The PDK used here is ASAP7 with modified .lib files: the timing, capacitance and power values were changed, while the .lef, .gds and wire RC files are unchanged. All results below are for the modified .lib, and differ from what the original PDK gives.

File: config.mk
export PLATFORM = asap7
export DESIGN_NAME = func_issuer
export DESIGN_NICKNAME = d
export VERILOG_FILES = /design/src/rtl/func_issuer.sv
export SDC_FILE = /design/constraint.sdc
export NUM_CORES = 1
export LEC_CHECK = 0
export BUFFER_PORTS_ARGS = -buffer_cell BUFx3_ASAP7_75t_R
export CELL_PAD_IN_SITES_DETAIL_PLACEMENT = 0
export CELL_PAD_IN_SITES_GLOBAL_PLACEMENT = 1
export CORE_MARGIN = 2
export CORE_UTILIZATION = 49
export CORNER = TC
export CTS_CLUSTER_DIAMETER = 50
export DETAILED_ROUTE_END_ITERATION = 8
export GPL_TIMING_DRIVEN = 0
export PLACE_DENSITY = 0.81
export SYNTH_ARGS = -nofsm -noshare
export SYNTH_HDL_FRONTEND = slang
export SYNTH_SLANG_ARGS = --single-unit
export TC_NLDM_LIB_FILES = /design/modified/asap7sc7p5t_AO_RVT_TT_nldm_211120.lib /design/modified/asap7sc7p5t_INVBUF_RVT_TT_nldm_220122.lib /design/modified/asap7sc7p5t_OA_RVT_TT_nldm_211120.lib /design/modified/asap7sc7p5t_SIMPLE_RVT_TT_nldm_211120.lib /design/modified/asap7sc7p5t_SEQ_RVT_TT_nldm_220123.lib
File: constraint.sdc
# times in ps, capacitances in fF
create_clock -name clk -period 510 [get_ports clk]
set_input_delay 0 -clock clk [delete_from_list [all_inputs] [get_ports clk]]
set_output_delay 0 -clock clk [all_outputs]
set_load 0.5 [all_outputs]
File: src/rtl/func_issuer.sv
// func_issuer: instruction issuer for the processor's external instruction port.
//
// Host-side 25-bit instruction words are buffered in a circular FIFO. Each word is
// popped into the registered `func` output and announced with a one-cycle `new_func`
// strobe. The next word is issued only after the processor's `cur_state` has left
// IDLE_STATE and then come back to it.
//
// Ports:
//   clk, rst         single clock, synchronous active-high reset
//   push, push_func  enqueue request and instruction word
//   full, empty      FIFO status (derived from the registered occupancy)
//   count            FIFO occupancy, 0..DEPTH
//   overflow         sticky: a push was dropped because the FIFO was full
//   cur_state        processor control-unit state, same clock domain, no synchronizer
//   func, new_func   instruction presented to the processor, one-cycle issue strobe
//   busy             an instruction is in flight (FSM not in IDLE)
//   timeout_err      sticky watchdog flag
//
// Optional feature: define FUNC_ISSUER_TIMEOUT_EN to add a watchdog. It forces the FSM
// back to IDLE after TIMEOUT cycles in the wait states and sets timeout_err. Without
// the macro, the FSM waits indefinitely and timeout_err is tied to 0.

module func_issuer #(
  parameter int                 DEPTH      = 8,
  parameter int                 FUNC_W     = 25,
  parameter int                 STATE_W    = 5,
  parameter logic [STATE_W-1:0] IDLE_STATE = '0,
  parameter int                 TIMEOUT    = 64
) (
  input  logic                     clk,
  input  logic                     rst,
  input  logic                     push,
  input  logic [FUNC_W-1:0]        push_func,
  output logic                     full,
  output logic                     empty,
  output logic [$clog2(DEPTH):0]   count,
  output logic                     overflow,
  input  logic [STATE_W-1:0]       cur_state,
  output logic [FUNC_W-1:0]        func,
  output logic                     new_func,
  output logic                     busy,
  output logic                     timeout_err
);

  localparam int AW = $clog2(DEPTH);
  localparam int CW = AW + 1;

  // Elaboration-time parameter sanity checks.
  if (DEPTH < 2 || (DEPTH & (DEPTH - 1)) != 0) begin : g_bad_depth
    $error("func_issuer: DEPTH must be a power of two and at least 2");
  end
  if (TIMEOUT < 1) begin : g_bad_timeout
    $error("func_issuer: TIMEOUT must be at least 1");
  end

  typedef enum logic [1:0] {IDLE, ISSUE, WAIT_START, WAIT_DONE} state_t;

  state_t            state;
  state_t            next_state;
  logic [FUNC_W-1:0] mem [DEPTH];
  logic [AW-1:0]     wr_ptr;
  logic [AW-1:0]     rd_ptr;
  logic              pop;
  logic              push_ok;

  // A word leaves the FIFO only on the IDLE->ISSUE transition. A push into a full
  // FIFO is still accepted when that same cycle frees a slot.
  assign pop     = (state == IDLE) && !empty;
  assign push_ok = push && (!full || pop);

  // State register.
  always_ff @(posedge clk) begin
    if (rst) state <= IDLE;
    else     state <= next_state;
  end

`ifdef FUNC_ISSUER_TIMEOUT_EN
  localparam int CNT_W = $clog2(TIMEOUT + 1);

  logic [CNT_W-1:0] wd_cnt;
  logic             timeout_hit;

  // Watchdog counter. It is cleared while in ISSUE, so it holds 0 on entry to
  // WAIT_START. It then holds k-1 during the k-th wait cycle.
  always_ff @(posedge clk) begin
    if (rst) begin
      wd_cnt      <= '0;
      timeout_err <= 1'b0;
    end else begin
      if (state == ISSUE)
        wd_cnt <= '0;
      else if (state == WAIT_START || state == WAIT_DONE)
        wd_cnt <= wd_cnt + 1'b1;
      if (timeout_hit)
        timeout_err <= 1'b1;
    end
  end
`else
  assign timeout_err = 1'b0;
`endif

  // Next-state logic. WAIT_START keeps the cycles in which the processor still
  // reports idle right after the strobe from being taken as completion.
  always_comb begin
    next_state = state;
`ifdef FUNC_ISSUER_TIMEOUT_EN
    timeout_hit = 1'b0;
`endif
    unique case (state)
      IDLE:       if (!empty) next_state = ISSUE;
      ISSUE:      next_state = WAIT_START;
      WAIT_START: if (cur_state != IDLE_STATE) next_state = WAIT_DONE;
      WAIT_DONE:  if (cur_state == IDLE_STATE) next_state = IDLE;
      default:    next_state = IDLE;
    endcase
`ifdef FUNC_ISSUER_TIMEOUT_EN
    // On the TIMEOUT-th wait cycle, abandon the stuck instruction.
    if ((state == WAIT_START || state == WAIT_DONE) && wd_cnt == CNT_W'(TIMEOUT - 1)) begin
      next_state  = IDLE;
      timeout_hit = 1'b1;
    end
`endif
  end

  // Output logic.
  always_comb begin
    new_func = (state == ISSUE);
    busy     = (state != IDLE);
    full     = (count == CW'(DEPTH));
    empty    = (count == '0);
  end

  // FIFO storage. It has no reset: the contents are meaningless once the pointers
  // and count are cleared.
  always_ff @(posedge clk) begin
    if (!rst && push_ok)
      mem[wr_ptr] <= push_func;
  end

  // FIFO pointers, occupancy, sticky overflow, and the func register.
  // The pointers wrap naturally because DEPTH is a power of two.
  always_ff @(posedge clk) begin
    if (rst) begin
      wr_ptr   <= '0;
      rd_ptr   <= '0;
      count    <= '0;
      overflow <= 1'b0;
      func     <= '0;
    end else begin
      if (push_ok)
        wr_ptr <= wr_ptr + 1'b1;
      if (pop) begin
        func   <= mem[rd_ptr];
        rd_ptr <= rd_ptr + 1'b1;
      end
      if (push_ok && !pop)
        count <= count + 1'b1;
      else if (pop && !push_ok)
        count <= count - 1'b1;
      if (push && !push_ok)
        overflow <= 1'b1;
    end
  end

endmodule

File: asap7_excerpts/config.mk
# Excerpt of asap7/config.mk
# A value set with ?= is a default, which the design's own settings replace.
export DONT_USE_CELLS          = *x1p*_ASAP7* *xp*_ASAP7*
export DONT_USE_CELLS          += SDF* ICG*
export PLACE_DENSITY ?= 0.60
export MIN_ROUTING_LAYER       ?= M2
export MIN_CLK_ROUTING_LAYER   ?= M4
export MAX_ROUTING_LAYER       ?= M7
File: asap7_excerpts/tech.lef
# Excerpt of asap7/lef/asap7_tech_1x_201209.lef
LAYER M2
  TYPE ROUTING ;
  DIRECTION HORIZONTAL ;
  WIDTH 0.018 ;
  PITCH 0.045 0.036 ;
END M2
LAYER M3
  TYPE ROUTING ;
  DIRECTION VERTICAL ;
  PITCH 0.036 ;
  WIDTH 0.018 ;
END M3
LAYER M4
  TYPE ROUTING ;
  DIRECTION HORIZONTAL ;
  PITCH 0.048 ;
  WIDTH 0.024 ;
END M4
LAYER M5
  TYPE ROUTING ;
  DIRECTION VERTICAL ;
  PITCH 0.048 ;
  WIDTH 0.024 ;
END M5
LAYER M6
  TYPE ROUTING ;
  DIRECTION HORIZONTAL ;
  PITCH 0.064 ;
  WIDTH 0.032 ;
END M6
LAYER M7
  TYPE ROUTING ;
  DIRECTION VERTICAL ;
  PITCH 0.064 ;
  WIDTH 0.032 ;
  TYPE ROUTING ;
  DIRECTION VERTICAL ;
END M7
# Excerpt of asap7/lef/asap7sc7p5t_28_R_1x_220121a.lef
SITE asap7sc7p5t
  CLASS CORE ;
  SIZE 0.054 BY 0.270 ;
END asap7sc7p5t
File: asap7_excerpts/setRC.tcl
# Excerpt of asap7/setRC.tcl
# Resistance in kohm and capacitance in fF, per um of wire. Final timing uses extracted values instead.
set_layer_rc -layer M2 -resistance 4.62311E-02 -capacitance 1.84542E-01
set_layer_rc -layer M3 -resistance 3.63251E-02 -capacitance 1.53955E-01
set_layer_rc -layer M4 -resistance 2.03083E-02 -capacitance 1.89434E-01
set_layer_rc -layer M5 -resistance 1.93005E-02 -capacitance 1.71593E-01
set_layer_rc -layer M6 -resistance 1.18619E-02 -capacitance 1.76146E-01
set_layer_rc -layer M7 -resistance 1.25311E-02 -capacitance 1.47030E-01
set_wire_rc -signal -resistance 3.23151E-02 -capacitance 1.73323E-01
set_wire_rc -clock -resistance 5.13971E-02 -capacitance 1.44549E-01
File: asap7_excerpts/modified/cells.lib
/* modified .lib (not the original values) */
/* Excerpt of the modified library that the flow read. Cells: for some kinds of gate, the type with
   the most instances after synthesis of the first run. Some cells of the worst setup path after
   layout of the first run are included. Delay tables are given for some arcs of that path, cut to
   the rows and columns near its slews and loads. Of an arc's conditions, only those that set its
   delay on the path are kept. The other tables are samples, cut to their first index points. All
   files have the units and conditions of the first. Other cells, attributes and tables are omitted.
   */
/* /design/modified/asap7sc7p5t_AO_RVT_TT_nldm_211120.lib (modified) */
library (asap7sc7p5t_AO_RVT_TT_nldm_211120) {
  delay_model : table_lookup;
  capacitive_load_unit (1,ff);
  leakage_power_unit : "1pW";
  time_unit : "1ps";
  voltage_unit : "1V";
  input_threshold_pct_fall : 50;
  input_threshold_pct_rise : 50;
  nom_voltage : 0.7;
  output_threshold_pct_fall : 50;
  output_threshold_pct_rise : 50;
  slew_lower_threshold_pct_fall : 10;
  slew_lower_threshold_pct_rise : 10;
  slew_upper_threshold_pct_fall : 90;
  slew_upper_threshold_pct_rise : 90;
  lu_table_template (delay_template_7x7_x1) {
    variable_1 : input_net_transition;
    variable_2 : total_output_net_capacitance;
  }
  power_lut_template (power_template_7x7_x1) {
    variable_1 : input_transition_time;
    variable_2 : total_output_net_capacitance;
  }
  cell (AO21x1_ASAP7_75t_R) {
    area : 0.08748;
    leakage_power () {
      value : 81.2931;
    }
    pin (Y) {
      direction : output;
      function : "(A1 * A2) + (B)";
      internal_power () {
        related_pin : "B";
        when : "(!A1 * !A2)";
        rise_power (power_template_7x7_x1) {
          index_1 ("5, 10");
          index_2 ("0.72, 1.44");
          values ( \
            "0.139479, 0.145074", \
            "0.133739, 0.139017" \
          );
        }
      }
    }
    pin (A1) {
      direction : input;
      capacitance : 0.600507;
    }
    pin (A2) {
      direction : input;
      capacitance : 0.615622;
    }
    pin (B) {
      direction : input;
      capacitance : 0.616396;
    }
  }
  cell (AO31x2_ASAP7_75t_R) {
    area : 0.23328;
    pin (Y) {
      direction : output;
      function : "(A1 * A2 * A3) + (B)";
      timing () {
        related_pin : "B";
        timing_sense : positive_unate;
        timing_type : combinational;
        when : "(A1 * A2 * !A3)";
        cell_rise (delay_template_7x7_x1) {
          index_1 ("10, 20, 40");
          index_2 ("2.88, 5.76");
          values ( \
            "38.6687, 47.6267", \
            "43.1429, 52.2023", \
            "51.7558, 60.8649" \
          );
        }
      }
    }
    pin (A1) {
      direction : input;
      capacitance : 1.19616;
    }
    pin (A2) {
      direction : input;
      capacitance : 1.11342;
    }
    pin (A3) {
      direction : input;
      capacitance : 1.1023;
    }
    pin (B) {
      direction : input;
      capacitance : 0.984717;
    }
  }
}
/* /design/modified/asap7sc7p5t_INVBUF_RVT_TT_nldm_220122.lib (modified) */
library (asap7sc7p5t_INVBUF_RVT_TT_nldm_211120) {
  lu_table_template (delay_template_7x7_x1) {
    variable_1 : input_net_transition;
    variable_2 : total_output_net_capacitance;
  }
  cell (BUFx2_ASAP7_75t_R) {
    area : 0.0729;
    leakage_power () {
      value : 178.718;
    }
    pin (Y) {
      direction : output;
      function : "A";
      timing () {
        related_pin : "A";
        timing_sense : positive_unate;
        timing_type : combinational;
        cell_fall (delay_template_7x7_x1) {
          index_1 ("5, 10, 20");
          index_2 ("1.44, 2.88");
          values ( \
            "32.1361, 37.4408", \
            "35.0685, 40.411", \
            "41.4717, 46.6652" \
          );
        }
      }
    }
    pin (A) {
      direction : input;
      capacitance : 0.448794;
    }
  }
  cell (INVx1_ASAP7_75t_R) {
    area : 0.04374;
    leakage_power () {
      value : 35.8112;
    }
    pin (Y) {
      direction : output;
      function : "!A";
      timing () {
        related_pin : "A";
        timing_sense : negative_unate;
        timing_type : combinational;
        cell_fall (delay_template_7x7_x1) {
          index_1 ("20, 40, 80, 160");
          index_2 ("0.72, 1.44, 2.88, 5.76");
          values ( \
            "9.39867, 12.4381, 17.1136, 25.7582", \
            "12.3402, 16.575, 22.8624, 32.5956", \
            "16.1425, 22.0576, 30.8728, 43.8425", \
            "20.9422, 29.0522, 41.2599, 59.2673" \
          );
        }
      }
    }
    pin (A) {
      direction : input;
      capacitance : 0.51454;
    }
  }
}
/* /design/modified/asap7sc7p5t_OA_RVT_TT_nldm_211120.lib (modified) */
library (asap7sc7p5t_OA_RVT_TT_nldm_211120) {
  lu_table_template (delay_template_7x7_x1) {
    variable_1 : input_net_transition;
    variable_2 : total_output_net_capacitance;
  }
  power_lut_template (power_template_7x7_x1) {
    variable_1 : input_transition_time;
    variable_2 : total_output_net_capacitance;
  }
  cell (OA211x2_ASAP7_75t_R) {
    area : 0.11664;
    leakage_power () {
      value : 175.875;
    }
    pin (Y) {
      direction : output;
      function : "(A1 * B * C) + (A2 * B * C)";
      internal_power () {
        related_pin : "C";
        when : "(!A1 * A2 * B)";
        rise_power (power_template_7x7_x1) {
          index_1 ("5, 10");
          index_2 ("1.44, 2.88, 5.76");
          values ( \
            "0.173328, 0.179022, 0.186296", \
            "0.171513, 0.177335, 0.185108" \
          );
        }
      }
    }
    pin (A1) {
      direction : input;
      capacitance : 0.590591;
    }
    pin (A2) {
      direction : input;
      capacitance : 0.625459;
    }
    pin (B) {
      direction : input;
      capacitance : 0.476513;
    }
    pin (C) {
      direction : input;
      capacitance : 0.489389;
    }
  }
  cell (OAI21x1_ASAP7_75t_R) {
    area : 0.11664;
    pin (Y) {
      direction : output;
      function : "(!A1 * !A2) + (!B)";
      timing () {
        related_pin : "B";
        timing_sense : negative_unate;
        timing_type : combinational;
        when : "(!A1 * A2)";
        cell_rise (delay_template_7x7_x1) {
          index_1 ("10, 20");
          index_2 ("0.72, 1.44");
          values ( \
            "9.12304, 11.0704", \
            "12.0725, 14.7318" \
          );
        }
      }
    }
    pin (A1) {
      direction : input;
      capacitance : 1.346;
    }
    pin (A2) {
      direction : input;
      capacitance : 1.15252;
    }
    pin (B) {
      direction : input;
      capacitance : 1.51333;
    }
  }
}
/* /design/modified/asap7sc7p5t_SIMPLE_RVT_TT_nldm_211120.lib (modified) */
library (asap7sc7p5t_SIMPLE_RVT_TT_nldm_211120) {
  lu_table_template (delay_template_7x7_x1) {
    variable_1 : input_net_transition;
    variable_2 : total_output_net_capacitance;
  }
  cell (AND3x1_ASAP7_75t_R) {
    area : 0.08748;
    leakage_power () {
      value : 77.5852;
    }
    pin (Y) {
      direction : output;
      function : "(A * B * C)";
    }
    pin (A) {
      direction : input;
      capacitance : 0.636935;
    }
    pin (B) {
      direction : input;
      capacitance : 0.597256;
    }
    pin (C) {
      direction : input;
      capacitance : 0.596473;
    }
  }
  cell (AND5x1_ASAP7_75t_R) {
    area : 0.11664;
    pin (Y) {
      direction : output;
      function : "(A * B * C * D * E)";
      timing () {
        related_pin : "C";
        timing_sense : positive_unate;
        timing_type : combinational;
        cell_rise (delay_template_7x7_x1) {
          index_1 ("40, 80, 160");
          index_2 ("5.76, 11.52, 23.04");
          values ( \
            "83.4348, 113.353, 171.359", \
            "91.3675, 121.505, 179.578", \
            "102.884, 133.3, 191.766" \
          );
        }
      }
    }
    pin (A) {
      direction : input;
      capacitance : 0.55669;
    }
    pin (B) {
      direction : input;
      capacitance : 0.505075;
    }
    pin (C) {
      direction : input;
      capacitance : 0.504073;
    }
    pin (D) {
      direction : input;
      capacitance : 0.505627;
    }
    pin (E) {
      direction : input;
      capacitance : 0.545426;
    }
  }
  cell (FAx1_ASAP7_75t_R) {
    area : 0.20412;
    leakage_power () {
      value : 148.532;
    }
    pin (CON) {
      direction : output;
      function : "(!A * !B) + (!A * !CI) + (!B * !CI)";
      timing () {
        related_pin : "CI";
        timing_sense : negative_unate;
        timing_type : combinational;
        when : "(!A * B)";
        cell_rise (delay_template_7x7_x1) {
          index_1 ("5, 10, 20, 40");
          index_2 ("1.44, 2.88, 5.76");
          values ( \
            "29.2306, 42.9359, 70.0838", \
            "31.0531, 44.7697, 72.1724", \
            "34.7794, 48.4772, 75.8316", \
            "42.7007, 56.405, 83.5866" \
          );
        }
      }
    }
    pin (SN) {
      direction : output;
      function : "(A * B * !CI) + (A * !B * CI) + (!A * B * CI) + (!A * !B * !CI)";
    }
    pin (A) {
      direction : input;
      capacitance : 1.80869;
    }
    pin (B) {
      direction : input;
      capacitance : 1.97674;
    }
    pin (CI) {
      direction : input;
      capacitance : 1.47952;
    }
  }
  cell (NAND2x1_ASAP7_75t_R) {
    area : 0.08748;
    leakage_power () {
      value : 104.008;
    }
    pin (Y) {
      direction : output;
      function : "(!A) + (!B)";
      timing () {
        related_pin : "A";
        timing_sense : negative_unate;
        timing_type : combinational;
        cell_rise (delay_template_7x7_x1) {
          index_1 ("5, 10");
          index_2 ("0.72, 1.44");
          values ( \
            "10.6884, 13.7415", \
            "12.4553, 15.6086" \
          );
        }
      }
    }
    pin (A) {
      direction : input;
      capacitance : 0.841656;
    }
    pin (B) {
      direction : input;
      capacitance : 0.841781;
    }
  }
  cell (NOR2x1_ASAP7_75t_R) {
    area : 0.08748;
    leakage_power () {
      value : 100.117;
    }
    pin (Y) {
      direction : output;
      function : "(!A * !B)";
      timing () {
        related_pin : "A";
        timing_sense : negative_unate;
        timing_type : combinational;
        cell_rise (delay_template_7x7_x1) {
          index_1 ("5, 10, 20");
          index_2 ("0.72, 1.44");
          values ( \
            "11.1104, 14.469", \
            "12.9104, 16.2955", \
            "15.7682, 19.535" \
          );
        }
      }
    }
    pin (A) {
      direction : input;
      capacitance : 1.22166;
    }
    pin (B) {
      direction : input;
      capacitance : 1.24096;
    }
  }
  cell (OR3x1_ASAP7_75t_R) {
    area : 0.08748;
    leakage_power () {
      value : 73.102;
    }
    pin (Y) {
      direction : output;
      function : "(A) + (B) + (C)";
    }
    pin (A) {
      direction : input;
      capacitance : 0.467292;
    }
    pin (B) {
      direction : input;
      capacitance : 0.436919;
    }
    pin (C) {
      direction : input;
      capacitance : 0.437145;
    }
  }
  cell (OR5x1_ASAP7_75t_R) {
    area : 0.11664;
    pin (Y) {
      direction : output;
      function : "(A) + (B) + (C) + (D) + (E)";
      timing () {
        related_pin : "D";
        timing_sense : positive_unate;
        timing_type : combinational;
        cell_fall (delay_template_7x7_x1) {
          index_1 ("10, 20, 40, 80");
          index_2 ("0.72, 1.44");
          values ( \
            "45.3676, 49.8659", \
            "47.3683, 51.8489", \
            "50.8821, 55.3757", \
            "56.286, 60.8961" \
          );
        }
      }
    }
    pin (A) {
      direction : input;
      capacitance : 0.408162;
    }
    pin (B) {
      direction : input;
      capacitance : 0.371037;
    }
    pin (C) {
      direction : input;
      capacitance : 0.369725;
    }
    pin (D) {
      direction : input;
      capacitance : 0.370222;
    }
    pin (E) {
      direction : input;
      capacitance : 0.399696;
    }
  }
  cell (TIELOx1_ASAP7_75t_R) {
    area : 0.04374;
    leakage_power () {
      value : 1.25825;
    }
    pin (L) {
      direction : output;
      function : "0";
    }
  }
  cell (XNOR2x2_ASAP7_75t_R) {
    area : 0.16038;
    leakage_power () {
      value : 175.037;
    }
    pin (Y) {
      direction : output;
      function : "(A * B) + (!A * !B)";
      timing () {
        related_pin : "A";
        timing_sense : positive_unate;
        timing_type : combinational;
        when : "B";
        cell_rise (delay_template_7x7_x1) {
          index_1 ("5, 10, 20");
          index_2 ("1.44, 2.88");
          values ( \
            "35.974, 42.0451", \
            "37.8707, 43.9411", \
            "41.5639, 47.6141" \
          );
        }
      }
    }
    pin (A) {
      direction : input;
      capacitance : 0.924022;
    }
    pin (B) {
      direction : input;
      capacitance : 0.893331;
    }
  }
}
/* /design/modified/asap7sc7p5t_SEQ_RVT_TT_nldm_220123.lib (modified) */
library (asap7sc7p5t_SEQ_RVT_TT_nldm_220123) {
  lu_table_template (delay_template_7x7) {
    variable_1 : input_net_transition;
    variable_2 : total_output_net_capacitance;
  }
  power_lut_template (passive_power_template_7x1) {
    variable_1 : input_transition_time;
  }
  cell (DFFHQNx1_ASAP7_75t_R) {
    area : 0.2916;
    leakage_power () {
      value : 165.411;
    }
    pin (QN) {
      direction : output;
      function : "IQN";
      timing () {
        related_pin : "CLK";
        timing_sense : non_unate;
        timing_type : rising_edge;
        cell_rise (delay_template_7x7) {
          index_1 ("20, 40");
          index_2 ("5.76, 11.52");
          values ( \
            "120.89, 157.523", \
            "129.267, 165.921" \
          );
        }
      }
    }
    pin (CLK) {
      direction : input;
      capacitance : 0.488978;
      internal_power () {
        when : "(!D * !QN)";
        fall_power (passive_power_template_7x1) {
          index_1 ("5, 10");
          values ( \
            "0.59679, 0.593221" \
          );
        }
      }
    }
    pin (D) {
      direction : input;
      capacitance : 0.575587;
    }
    ff (IQN,IQNN) {
      clocked_on : "CLK";
      next_state : "!D";
    }
  }
}
# results with the modified .lib
; ---- Word-level counts from Yosys, hierarchy flattened
; Memory sizes are Yosys's and may differ from the RTL's. A register that Yosys moved wholly into a read port is not among the register bits.
; Index checks and enable logic that the tools add are counted.
[totals]
in_bits = 33
ramBits = 200
out_inout_bits = 35
regBits = 13
memories = 1
elab_cells = 44
[mem_list]
columns = memory, words, width, rd, rd_ports_with_merged_regs, write_ports, line
row1 = mem, 8, 25, 1, 1, 1, 60  ; logic [FUNC_W-1:0] mem [DEPTH];
[op_classes]
addsub = 4
mux = 8
n_eq_ne = 7
n_reduce_logical = 19
[op_table]
columns = operator, n
row1 = $mux W4, 2
row2 = $pmux W2 S4, 1
row3 = $add A3 B1 Y3 const B, 2
row4 = $logic_and A1 B1 Y1, 6
row5 = $mux W2, 3
row6 = $ne A2 B2 Y1 const B, 3
row7 = $logic_not A1 Y1, 5
row8 = $logic_not A5 Y1, 1
row9 = $reduce_bool A5 Y1, 1
row10 = $add A4 B1 Y4 const B, 1
row11 = $eq A2 B2 Y1 const B, 2
row12 = $eq A4 B4 Y1 const B, 1
row13 = $logic_not A4 Y1, 1
row14 = $reduce_bool A2 Y1, 2
row15 = $sub A4 B1 Y4 const B, 1
row16 = $reduce_and A3 Y1, 1
row17 = $eq A2 B1 Y1 const B, 1
row18 = $logic_not A2 Y1, 1
row19 = $mux W1, 2
row20 = $logic_or A1 B1 Y1, 1

; ---- Depth between registers and ports, before layout
; Gate-level depths: netlist of the first run.
[logic_depth]
ltp_word = 9
mapped_depth = 10
mapped_depth_nobuf = 9

; ---- Least setup slack after synthesis of the first run
; No wires, ideal clock.
[synth_timing]
path_kind = reg-to-reg
from = register count[1]
to = register count[2]
stages_incl_launch_ff = 9
setup_time_ps = 33.4
arrival_time_ps = 376.2
setup_slack_ps = 100.4
path_cell_list = DFFHQNx1 > AND5x1 > AO31x2 > INVx1 > FAx1 > AND3x1 > OA211x2 > NOR3x1 > OAI21x1
[synth_via]
elab_chain_len = 8
[synth_lines]
columns = element, line
row1 = from (decl), 36  ; output logic [$clog2(DEPTH):0] count,
row2 = from (signal assigned), 157  ; count <= count + 1'b1;
row3 = from (signal assigned), 159  ; count <= count - 1'b1;
row4 = branches (longest 8 deep; another with $sub A4 B1 Y4), --
; Parallel ways; which one is timed is not known. The select of a mux whose other input is x is not followed.
; A chain may end at the register's enable or synchronous reset.

; ---- Final worst setup path of the first run
; Same ends and word-level chain as after synthesis.

; ---- Cells and area after synthesis of the first run, for the excerpt's cell types
[synth_cells_by_type]
columns = cell_type, n, area_um2
row1 = INVx1, 241, 10.541
row2 = DFFHQNx1, 238, 69.401
row3 = AO21x1, 126, 11.022
row4 = NAND2x1, 106, 9.273
row5 = OA211x2, 105, 12.247
row6 = OR3x1, 103, 9.010
row7 = AND3x1, 83, 7.261
row8 = BUFx2, 82, 5.978
row9 = NOR2x1, 5, 0.437
row10 = OR5x1, 3, 0.350
row11 = OAI21x1, 2, 0.233
row12 = AO31x2, 1, 0.233
row13 = FAx1, 1, 0.204
row14 = XNOR2x2, 1, 0.160
row15 = AND5x1, 1, 0.117
row16 = TIELOx1, 1, 0.044
row17 = other types (23), 270, 30.574
row18 = total, 1369, 167.087

; ---- Worst setup path after layout of the first run, arc by arc
; With extracted wires. A load is pins plus wire; the timer also models wire resistance, so a delay can differ from the table's value at that load.
[layout_path_start]
path_kind = reg-to-reg
launch_clk_at_ps = 171.4
[layout_arcs]
columns = cell_type, pins, edge_in_out, input_wire_delay_ps, input_transition_ps, load_fF, arc_delay_ps, out_arrival_ps
row1 = DFFHQNx1, CLK to QN, rise to rise, 0.0, 23.2, 6.23, 124.6, 296.0
row2 = AND5x1, C to Y, rise to rise, 1.3, 103.4, 1.03, 69.9, 367.2
row3 = AO31x2, B to Y, rise to rise, 0.1, 25.9, 3.26, 46.7, 414.0
row4 = INVx1, A to Y, rise to fall, 0.4, 28.9, 1.55, 14.6, 429.0
row5 = FAx1, CI to CON, fall to rise, 0.1, 16.3, 1.58, 34.7, 463.7
row6 = INVx1, A to Y, rise to fall, 0.1, 60.2, 1.28, 18.2, 482.0
row7 = AND3x1, B to Y, fall to fall, 0.0, 20.5, 2.10, 31.5, 513.5
row8 = OR5x1, D to Y, fall to fall, 0.1, 23.8, 0.51, 46.7, 560.3
row9 = BUFx2, A to Y, fall to fall, 0.0, 14.6, 1.73, 39.0, 599.4
row10 = OAI21x1, B to Y, fall to rise, 0.2, 18.7, 0.49, 10.9, 610.5
row11 = BUFx2, A to Y, rise to rise, 0.0, 19.8, 0.70, 35.6, 646.1
[layout_capture]
arrival_time_ps = 646.1
required_time_ps = 667.5
setup_slack_ps = 21.4

# results with the modified .lib
==> results of run 1 <==
[per-stage QoR]
step                      hold WS (ps)  cells
after detailed placement          44.3   1543
after global routing              3.04   1741
after global placement            43.8   1543
after CTS                         4.89   1739
final                             9.03   1741
after floorplan                   30.5   1369
[cells by family after synthesis]
group / Yosys count / synth area share (%)
compound gates: 421 / 26.5
fa+ha+maj: 1 / 0.122
buf+inv: 380 / 14.0
other cells: 1 / 0.0262
xor+xnor: 2 / 0.192
simple gates: 326 / 17.6
flops: 238 / 41.5
[worst paths after layout]
check / from / end / slack, ps / cells after the start
setup / recovery: count[1] / count[2] / 21 / 10
hold / removal: push / wr_ptr[0] / 9 / 7
setup reg to reg: count[1] / count[2] / 21 / 10
hold reg to reg: func[10] / func[10] / 92 / 2
[state kept, by name, summed over array words and instances (netlist names)]
register and cells:
overflow 1, rd_ptr 3, count 4, wr_ptr 3, func 25, mem 200, state 2
[final cells by class]
| class | count | area (µm²) |
|---|---|---|
| Fill cell | 1884 | 141 |
| Multi-Input combinational cell | 750 | 74.2 |
| Sequential cell | 238 | 69.4 |
| Timing Repair Buffer | 187 | 14.2 |
| Buffer | 137 | 12.8 |
| Inverter | 243 | 10.7 |
| Clock buffer | 38 | 6.43 |
| Tap cell | 134 | 3.91 |
| Clock inverter | 13 | 0.583 |
| Tie cell | 1 | 0.0437 |
[cells in the final DEF (no fill, tap or decap), types with 5 or more instances in the layout]
master | netlist | final
AO21x2 | 32 | 32
NAND2x1 | 106 | 106
OR3x1 | 103 | 103
BUFx4 | 1 | 6
INVx1 | 241 | 253
AO21x1 | 126 | 126
BUFx8 | 0 | 32
BUFx2 | 82 | 227
BUFx3 | 32 | 74
DFFHQNx1 | 238 | 238
OA211x2 | 105 | 105
BUFx12f | 7 | 7
AND2x2 | 7 | 7
NOR2x1 | 5 | 5
AO32x1 | 25 | 25
OA21x2 | 54 | 54
AND4x1 | 5 | 5
BUFx6f | 11 | 11
AOI21x1 | 76 | 76
AND3x1 | 83 | 83
[routing by layer]
layer	vias to the layer above	part of all wire (%)	global-route usage, %
M6	2	0	0
M4	95	11	2.29
M3	794	49	21.1
M7	-	0.23	0.200
M1	4981	-	-
M5	2	2.2	1.84
M2	7100	38	23.9
[cell usage after synthesis, types with 2 or more instances]
| master | count | area (µm²) |
|---|---|---|
| BUFx2 | 82 | 5.98 |
| OR3x1 | 103 | 9.01 |
| AOI21x1 | 76 | 8.86 |
| AND2x2 | 7 | 0.612 |
| NOR2x1 | 5 | 0.437 |
| OR5x1 | 3 | 0.350 |
| BUFx3 | 32 | 2.80 |
| AND4x1 | 5 | 0.510 |
| AO32x1 | 25 | 2.92 |
| OA21x2 | 54 | 5.51 |
| AO21x1 | 126 | 11.0 |
| OAI21x1 | 2 | 0.233 |
| AO21x2 | 32 | 3.27 |
| NAND2x1 | 106 | 9.27 |
| DFFHQNx1 | 238 | 69.4 |
| BUFx6f | 11 | 1.60 |
| BUFx4f | 3 | 0.350 |
| AND3x1 | 83 | 7.26 |
| AND2x4 | 3 | 0.437 |
| OA211x2 | 105 | 12.2 |
| INVx1 | 241 | 10.5 |
| BUFx12f | 7 | 1.84 |
| OR4x1 | 4 | 0.408 |
[power breakdown]
part           switching (µW)  internal (µW)  leakage, µW
clock                     198            178       0.0117
sequential               64.3            770       0.0385
combinational             343            358        0.116
total                     605           1310        0.167
[repair_timing]
action,CTS,global route
hold buffers,145,0
setup endpoints to repair,0,1
hold endpoints to repair,238,0
setup buffers,0,2
[worst max-delay path, delay by kind of cell (launching register included)]
family,cells,cell delay (ps)
buffers and inverters,4,107
flip-flops,1,125
AND/OR/NAND/NOR,3,148
AO/OA/AOI/OAI,2,58
adder cells (fa/ha/maj),1,35
==> impl_metrics.tcl, run 1 <==
set metrics [dict create \
    hold_violations 0 \
    path_clk_slew_ps 24 \
    setup_viol 0 \
    rsz0062_at_grt "no" \
    synth-async-reset-ratio_pct 0 \
    netlist_area_um2 167 \
    fmax_ghz 2.05 \
    cts.sinks 238 \
    ys_types 39 \
    status "completed" \
    max_cap_viol_count 0 \
    place_congestion 0.581 \
    routed_wl_um 4420 \
    dr.pass1.iters 4 \
    wl_m4_um 467 \
    worstSetupPathType "reg -> reg" \
    clk_latency_ps 173 \
    grt_pass1_wl_um 6500 \
    viasPerCell 7.45 \
    critPathArrivalTime_ps 646 \
    slowest_delay_ps 125 \
    initial_core_util_pct 50.2 \
    die_h_um 22.5 \
    grt_pass1_vias 11600 \
    cts_made_buffers 36 \
    dp_hpwl_um 3080 \
    postPlaceCellArea_um2 174 \
    portBuffers 40 \
    overflow 0 \
    vias 13000 \
    coreArea_um2 333 \
    post_drt_wl_per_cell_um 2.54 \
    drive_gt1_share_pct 35.7 \
    utilization_pct 57.7 \
    chipWidth_um 22.5 \
    worst_pin_slew_ps 113 \
    hp-class "in -> reg" \
    track_usage_pct 10.2 \
    final_area_um2 192 \
    total_power_uw 1910 \
    ys.flop_type "DFFHQNx1" \
    drc_errors 0 \
    min_period_over_period_pct 95.8 \
    slew_violations 0 \
    synth_seq_area_share_pct 41.5 \
    cts_resized 0 \
    grt_max_degree 11 \
    pre_cts_ws_ps 75.7 \
    ys_warn_count 1 \
    avgSynthCellArea_um2 0.122 \
    timing.setup.tns_ps 0 \
    insertedDiodeCount 0 \
    htree_levels 2 \
    ant_nets 0 \
    fin_ws_ps 21.4 \
    wl_m2_um 1690 \
    die-area_um2 505 \
    wl_m3_um 2150 \
    clockBufferDepth 3 \
    end_kind "register" \
    p_per_area_nw_per_um2 9940 \
    p_leak_uw 0.167 \
    drtIter0Drc 272 \
    period_minus_slack_ps 489 \
    root_buffer "BUFx4" \
    required_ps 668 \
    vdd_ir_drop_max_mv 2.49 \
    cp_slowest_cell "DFFHQNx1" \
    yosys_register_bits 238 \
    synth_nets 1403 \
    cts_tree "built" \
    cp_cell_sequence "AND5x1 > AO31x2 > INVx1 > FAx1 > INVx1 > AND3x1 > OR5x1 > BUFx2 > OAI21x1 > BUFx2" \
    synth_cells 1369 \
    critPathMaxFanout 7 \
    nets 1628 \
    area_delta_synth_final_pct 15.1 \
    crit_path_start_kind "register" \
    rows 67 \
    skew_ps 10.1 \
    slew_headroom_pct 64.7 \
    ios 68 \
]
Power figures use the tool's default switching activity.
==> run 2, diff against run 1 <==
--- a/config.mk
+++ b/config.mk
@@ -8,6 +8,7 @@
 export BUFFER_PORTS_ARGS = -buffer_cell BUFx3_ASAP7_75t_R
 export CELL_PAD_IN_SITES_DETAIL_PLACEMENT = 0
 export CELL_PAD_IN_SITES_GLOBAL_PLACEMENT = 1
+export CORE_ASPECT_RATIO = 0.9
 export CORE_MARGIN = 2
 export CORE_UTILIZATION = 49
 export CORNER = TC
@@ -15,6 +16,7 @@
 export DETAILED_ROUTE_END_ITERATION = 8
 export GPL_TIMING_DRIVEN = 0
 export PLACE_DENSITY = 0.81
+export RECOVER_POWER = 50
 export SYNTH_ARGS = -nofsm -noshare
 export SYNTH_HDL_FRONTEND = slang
 export SYNTH_SLANG_ARGS = --single-unit
# results with the modified .lib
==> run 2 against run 1 <==
Compared with the run above:
- wire length is 3.3% lower
- first-iteration DRC count is 7.4% lower
- sequential cell count did not move
- worst setup slack worse by 5.9 ps
==> impl_metrics.tcl, run 2 (same netlist as run 1, synthesis figures left out) <==
set metrics [dict create \
    status "completed" \
    postCtsSetupRepairBufs 0 \
    vias 12900 \
    chipWidth_um 23.5 \
    path_clk_slew_ps 26 \
    setup_viol 0 \
    insertedDiodeCount 0 \
    fin_ws_ps 15.5 \
    rows 64 \
    slew_headroom_pct 66.4 \
    p_leak_uw 0.163 \
    coreArea_um2 335 \
    period_minus_slack_ps 494 \
    dp_hpwl_um 3050 \
    hp-class "in -> reg" \
    root_buffer "BUFx4" \
    portBuffers 40 \
    drc_errors 0 \
    pre_cts_ws_ps 75.5 \
    wl_m2_um 1760 \
    crit_path_start_kind "register" \
    fmax_ghz 2.02 \
    cts_made_buffers 36 \
    hold_violations 0 \
    max_cap_viol_count 0 \
    min_from "push_func[6]" \
    grt_max_degree 11 \
    ant_nets 0 \
    drive_gt1_share_pct 35.9 \
    switching_share_pct 32.0 \
    drtIter0Drc 252 \
    die_h_um 21.5 \
    cp_slowest_cell "DFFHQNx1" \
    track_usage_pct 9.86 \
    largest-register "mem" \
    power.switching_uw 613 \
    final_common_cell "BUFx2" \
    ios 68 \
    worstReg2RegStart "state[0]" \
    wl_m4_um 428 \
    dr.pass1.iters 4 \
    htree_levels 2 \
    holdWs_ps 14.4 \
    cts_tree "built" \
    p_per_area_nw_per_um2 9980 \
    r2r_cells 11 \
    skew_ps 10.7 \
    timing.setup.tns_ps 0 \
    nets 1627 \
    p_seq_share_pct 43.5 \
    vdd_ir_drop_max_mv 2.39 \
    slowest_delay_ps 116 \
    grt_pass1_vias 11100 \
    r2r_end "count[2]" \
    largest_reg_flops 200 \
    p_int_uw 1300 \
    min_period_over_period_pct 97.0 \
    utilization_pct 57.3 \
    worst_pin_slew_ps 108 \
    fin_cells 1746 \
    rrSetupSlack_ps 16 \
    pwr-share-comb_pct 35.8 \
    required_ps 668 \
    power.share.clock_pct 20.7 \
    die-area_um2 505 \
    cts.sinks 238 \
    overflow 0 \
    routed_wl_um 4270 \
    cp_top_family "simple AND/OR/NAND/NOR gates" \
    clk_latency_ps 176 \
    crit_top_cell "BUFx2" \
    post_drt_wl_per_cell_um 2.45 \
    critPathMaxFanout 6 \
    clockBufferDepth 3 \
    place_congestion 0.592 \
    rsz0062_at_grt "no" \
    final_cell_mix "BUFx2, INVx1, DFFHQNx1, AO21x1, NAND2x1" \
    grt_pass1_wl_um 6320 \
    critPathArrivalTime_ps 652 \
    viasPerCell 7.38 \
    worstSetupPathType "reg -> reg" \
    cp.buffers_inverters 4 \
    holdPathEnd "mem[5][6]" \
    end_kind "register" \
    slew_violations 0 \
    wl_m3_um 1960 \
    initial_core_util_pct 49.9 \
    area_delta_synth_final_pct 14.8 \
    top_regs "mem: 200 flops, func: 25 flops, count: 4 flops" \
    worstHoldPathCells 6 \
    dp_cells 1537 \
    cp_cell_sequence "AND2x2 > INVx2 > AO31x2 > INVx1 > FAx1 > AND3x1 > OA211x2 > OR5x1 > BUFx2 > OAI21x1 > BUFx2" \
]
## run 2: cell types whose count changed in the layout (fill, tap and decap cells not counted), sizes merged
| cell | before | now |
|---|---|---|
| BUF | 362 | 361 |
| INV | 256 | 268 |
## run 2: power groups by stage
stage	Combinational (µW)	Clock, µW	Sequential, µW
detailed placement	666	0	859
finish	685	397	833
CTS	691	398	834
global route	715	420	840
global placement	663	0	858
floorplan	542	0	852
## run 2: timing repair
action                     in CTS  in global routing
hold endpoints to repair      238                  0
gates resized for setup         0                  0
setup endpoints to repair       0                  0
hold buffers                  146                  0
## run 2: how the worst max path moves through the flow
| stage | startpoint | to | slack, ps | cells past startpoint |
|---|---|---|---|---|
| finish | state[0] | count[2] | 16 | 11 |
| global route | count[3] | mem[5][9] | 3 | 8 |
| CTS | state[0] | count[2] | 19 | 11 |
| detailed placement | count[3] | mem[0][9] | 76 | 7 |
| global placement | count[3] | mem[0][6] | 74 | 7 |
| floorplan | count[1] | count[2] | 100 | 8 |
## run 2: cell type report
type	instances	area [µm²]
tap	128	3.73
inverter	243	10.7
tie	1	0.0437
sequential	238	69.4
multi-input combinational	750	74.1
buffer	137	12.4
clock buffer	38	6.43
clock inverter	25	1.34
timing repair buffer	186	13.7
fill	1897	143
## run 2: worst reg2reg max path: cells and delay by family (launching register included)
family                   cells  stage delay [ps]
flip-flops                   1              116
AO/OA/AOI/OAI                3               95
buffers and inverters        4              107
AND/OR/NAND/NOR              3              133
adder cells (fa/ha/maj)      1               27
## run 2: stage by stage
step / power (µW) / instance area [µm²]
2_1_floorplan: 1390 / 167
3_3_place_gp: 1520 / 174
3_5_place_dp: 1530 / 174
4_1_cts: 1920 / 193
5_1_grt: 1980 / 192
6_report: 1910 / 192
## run 2: per-layer routing
metal / part of all wire (%) / global-route usage [%] / vias up
M1: - / - / 4990
M2: 41 / 24.5 / 7020
M3: 46 / 19.1 / 756
M4: 10 / 2.06 / 125
M5: 2.9 / 2.11 / 3
M6: 0.023 / 0 / 0
M7: 0 / 0 / -
==> run 3, diff against run 2 <==
--- a/config.mk
+++ b/config.mk
@@ -14,7 +14,6 @@
 export CORNER = TC
 export CTS_CLUSTER_DIAMETER = 50
 export DETAILED_ROUTE_END_ITERATION = 8
-export GPL_TIMING_DRIVEN = 0
 export PLACE_DENSITY = 0.81
 export RECOVER_POWER = 50
 export SYNTH_ARGS = -nofsm -noshare
# results with the modified .lib
==> run 3 against run 2 <==
Compared with the run above:
- total power decreased by 3.6%
- critical path type unchanged
- highest routed layer is now M5
- critical endpoint unchanged
- cell count decreased by 4.3%
- sequential share of layout area increased by 1.3 points
- worst hold slack got worse by 7.9 ps
- register-to-register slack about the same
- wire length decreased by 9.9%
- the run now ends with slew limit unresolved
- count of clock-buffer cells in the layout decreased by 1
- combinational power decreased by 9.5%
- sequential power increased by 1%
- maximum frequency decreased by 0.24%
- sequential cell count unchanged
- final area decreased by 3.4%
==> impl_metrics.tcl, run 3 (same netlist as run 1, synthesis figures left out) <==
set metrics [dict create \
    status "finished, violations left" \
    violations "slew limit" \
    dp_hpwl_um 2190 \
    chipWidth_um 23.5 \
    highest_layer "M5" \
    rows 64 \
    final_common_cell "INVx1" \
    cp.buffers_inverters 4 \
    postPlaceCellArea_um2 167 \
    ios 68 \
    period_minus_slack_ps 496 \
    critPathArrivalTime_ps 649 \
    slew_headroom_pct -9.89 \
    initial_core_util_pct 49.9 \
    clk_latency_ps 175 \
    top_regs "mem: 200 flops, func: 25 flops, count: 4 flops" \
    clockBufferDepth 3 \
    r2r_end "count[2]" \
    slowest_delay_ps 122 \
    grt_max_degree 65 \
    ant_nets 0 \
    viasPerCell 7.31 \
    setup_viol 0 \
    skew_ps 12.3 \
    coreArea_um2 335 \
    max_cap_viol_count 0 \
    wl_m4_um 357 \
    portBuffers 66 \
    p_leak_uw 0.149 \
    track_usage_pct 8.91 \
    min_from "push_func[2]" \
    postCtsSetupRepairBufs 0 \
    slew_violations 53 \
    cp_top_family "simple AND/OR/NAND/NOR gates" \
    rsz0062_at_grt "no" \
    grt_pass1_vias 11000 \
    cts.sinks 238 \
    dr.pass1.iters 4 \
    crit_top_cell "BUFx2" \
    largest-register "mem" \
    routed_wl_um 3850 \
    final_cell_mix "INVx1, DFFHQNx1, BUFx2, AO21x1, NAND2x1" \
    rrSetupSlack_ps 14 \
    drive_gt1_share_pct 32.9 \
    area_delta_synth_final_pct 10.9 \
    insertedDiodeCount 0 \
    wl_m3_um 1900 \
    hold_violations 0 \
    cp_cell_sequence "AND2x2 > INVx2 > AO31x2 > INVx1 > FAx1 > AND3x1 > OA211x2 > OR5x1 > BUFx2 > OAI21x1 > BUFx2" \
    htree_levels 2 \
    holdPathEnd "mem[3][2]" \
    worstReg2RegStart "state[1]" \
    die-area_um2 505 \
    grt_pass1_wl_um 5860 \
    r2r_cells 11 \
    fmax_ghz 2.02 \
    place_congestion 0.538 \
    wl_m2_um 1490 \
    drtIter0Drc 255 \
    holdWs_ps 6.46 \
    worstSetupPathType "reg -> reg" \
    drc_errors 0 \
    cts_made_buffers 36 \
    nets 1553 \
    die_h_um 21.5 \
    worstHoldPathCells 6 \
    overflow 0 \
    path_clk_slew_ps 25 \
    cts_tree "built" \
    p_per_area_nw_per_um2 9970 \
    crit_path_start_kind "register" \
    vdd_ir_drop_max_mv 2.30 \
    required_ps 663 \
    largest_reg_flops 200 \
    end_kind "register" \
    post_drt_wl_per_cell_um 2.30 \
    min_period_over_period_pct 97.2 \
    timing.setup.tns_ps 0 \
    cp_slowest_cell "DFFHQNx1" \
    final_area_um2 185 \
    hp-class "in -> reg" \
    critPathMaxFanout 7 \
    worst_pin_slew_ps 352 \
    root_buffer "BUFx4" \
    vias 12200 \
]
==> run 3: cell count changes in the layout (fill, tap and decap cells not counted), moves of 2 or more <==
| cell | delta |
|---|---|
| BUFx2 | -77 |
| BUFx3 | +11 |
| BUFx12f | -7 |
| BUFx6f | +4 |
| DFFHQNx1 | -4 |
| INVx1 | +4 |
| BUFx4f | -3 |
| DFFHQNx2 | +3 |
| INVx3 | -3 |
| AO21x1 | -2 |
| AO21x2 | +2 |
| INVx2 | -2 |
==> run 3: worst reg2reg max path, stage delays in order, from the launching register on <==
cell and delay [ps]:
DFFHQNx1 122, AND2x2 48, INVx2 16, AO31x2 37
INVx1 15, FAx1 25, AND3x1 33, OA211x2 48
OR5x1 47, BUFx2 39, OAI21x1 12, BUFx2 36
==> run 3: metal layers <==
layer | vias to the layer above | track usage, %
M3 | 627 | 18.7
M2 | 6640 | 20.5
M4 | 106 | 1.94
M6 | 0 | 0
M5 | 0 | 1.84
M1 | 4842 | -
M7 | - | 0
==> run 3: cell type report <==
type | instances | area [µm²]
multi-input cells | 750 | 74.1
flip-flops and latches | 238 | 69.5
inverters | 243 | 10.7
clock buffers | 37 | 6.11
well taps | 128 | 3.73
clock inverters | 25 | 1.53
fillers | 1867 | 150
tie cells | 1 | 0.0437
repair buffers | 249 | 19.6
==> run 3: how the worst max path moves through the flow <==
stage	startpoint	end	slack [ps]	cells after the start
2_1_floorplan	count[1]	count[2]	100	8
5_1_grt	state[1]	count[2]	4	11
6_report	state[1]	count[2]	14	11
4_1_cts	count[2]	count[2]	15	10
3_3_place_gp	count[0]	count[2]	74	8
3_5_place_dp	count[0]	count[2]	70	8
==> run 3: stage by stage <==
step | worst slack, ps | utilization, % | power, µW | instances
after floorplan | 100 | - | 1390 | 1369
after global placement | 73.8 | 49.9 | 1470 | 1455
after detailed placement | 69.9 | 49.9 | 1470 | 1455
after CTS | 15.4 | 55.5 | 1860 | 1670
after global routing | 3.91 | 55.3 | 1910 | 1671
final | 14.3 | 55.3 | 1850 | 1671
==> run 3: timing repair <==
| item | in CTS | in global routing |
|---|---|---|
| gates resized for setup | 0 | 2 |
| endpoints found under the setup margin | 0 | 1 |
| hold buffers | 153 | 1 |
| endpoints found under the hold margin | 238 | 1 |
==> run 3: power breakdown <==
| group | internal, µW | total [µW] | switching (µW) |
|---|---|---|---|
| clock network | 175 | 383 | 208 |
| registers | 771 | 843 | 72.8 |
| logic | 322 | 620 | 298 |
| total | 1270 | 1850 | 578 |
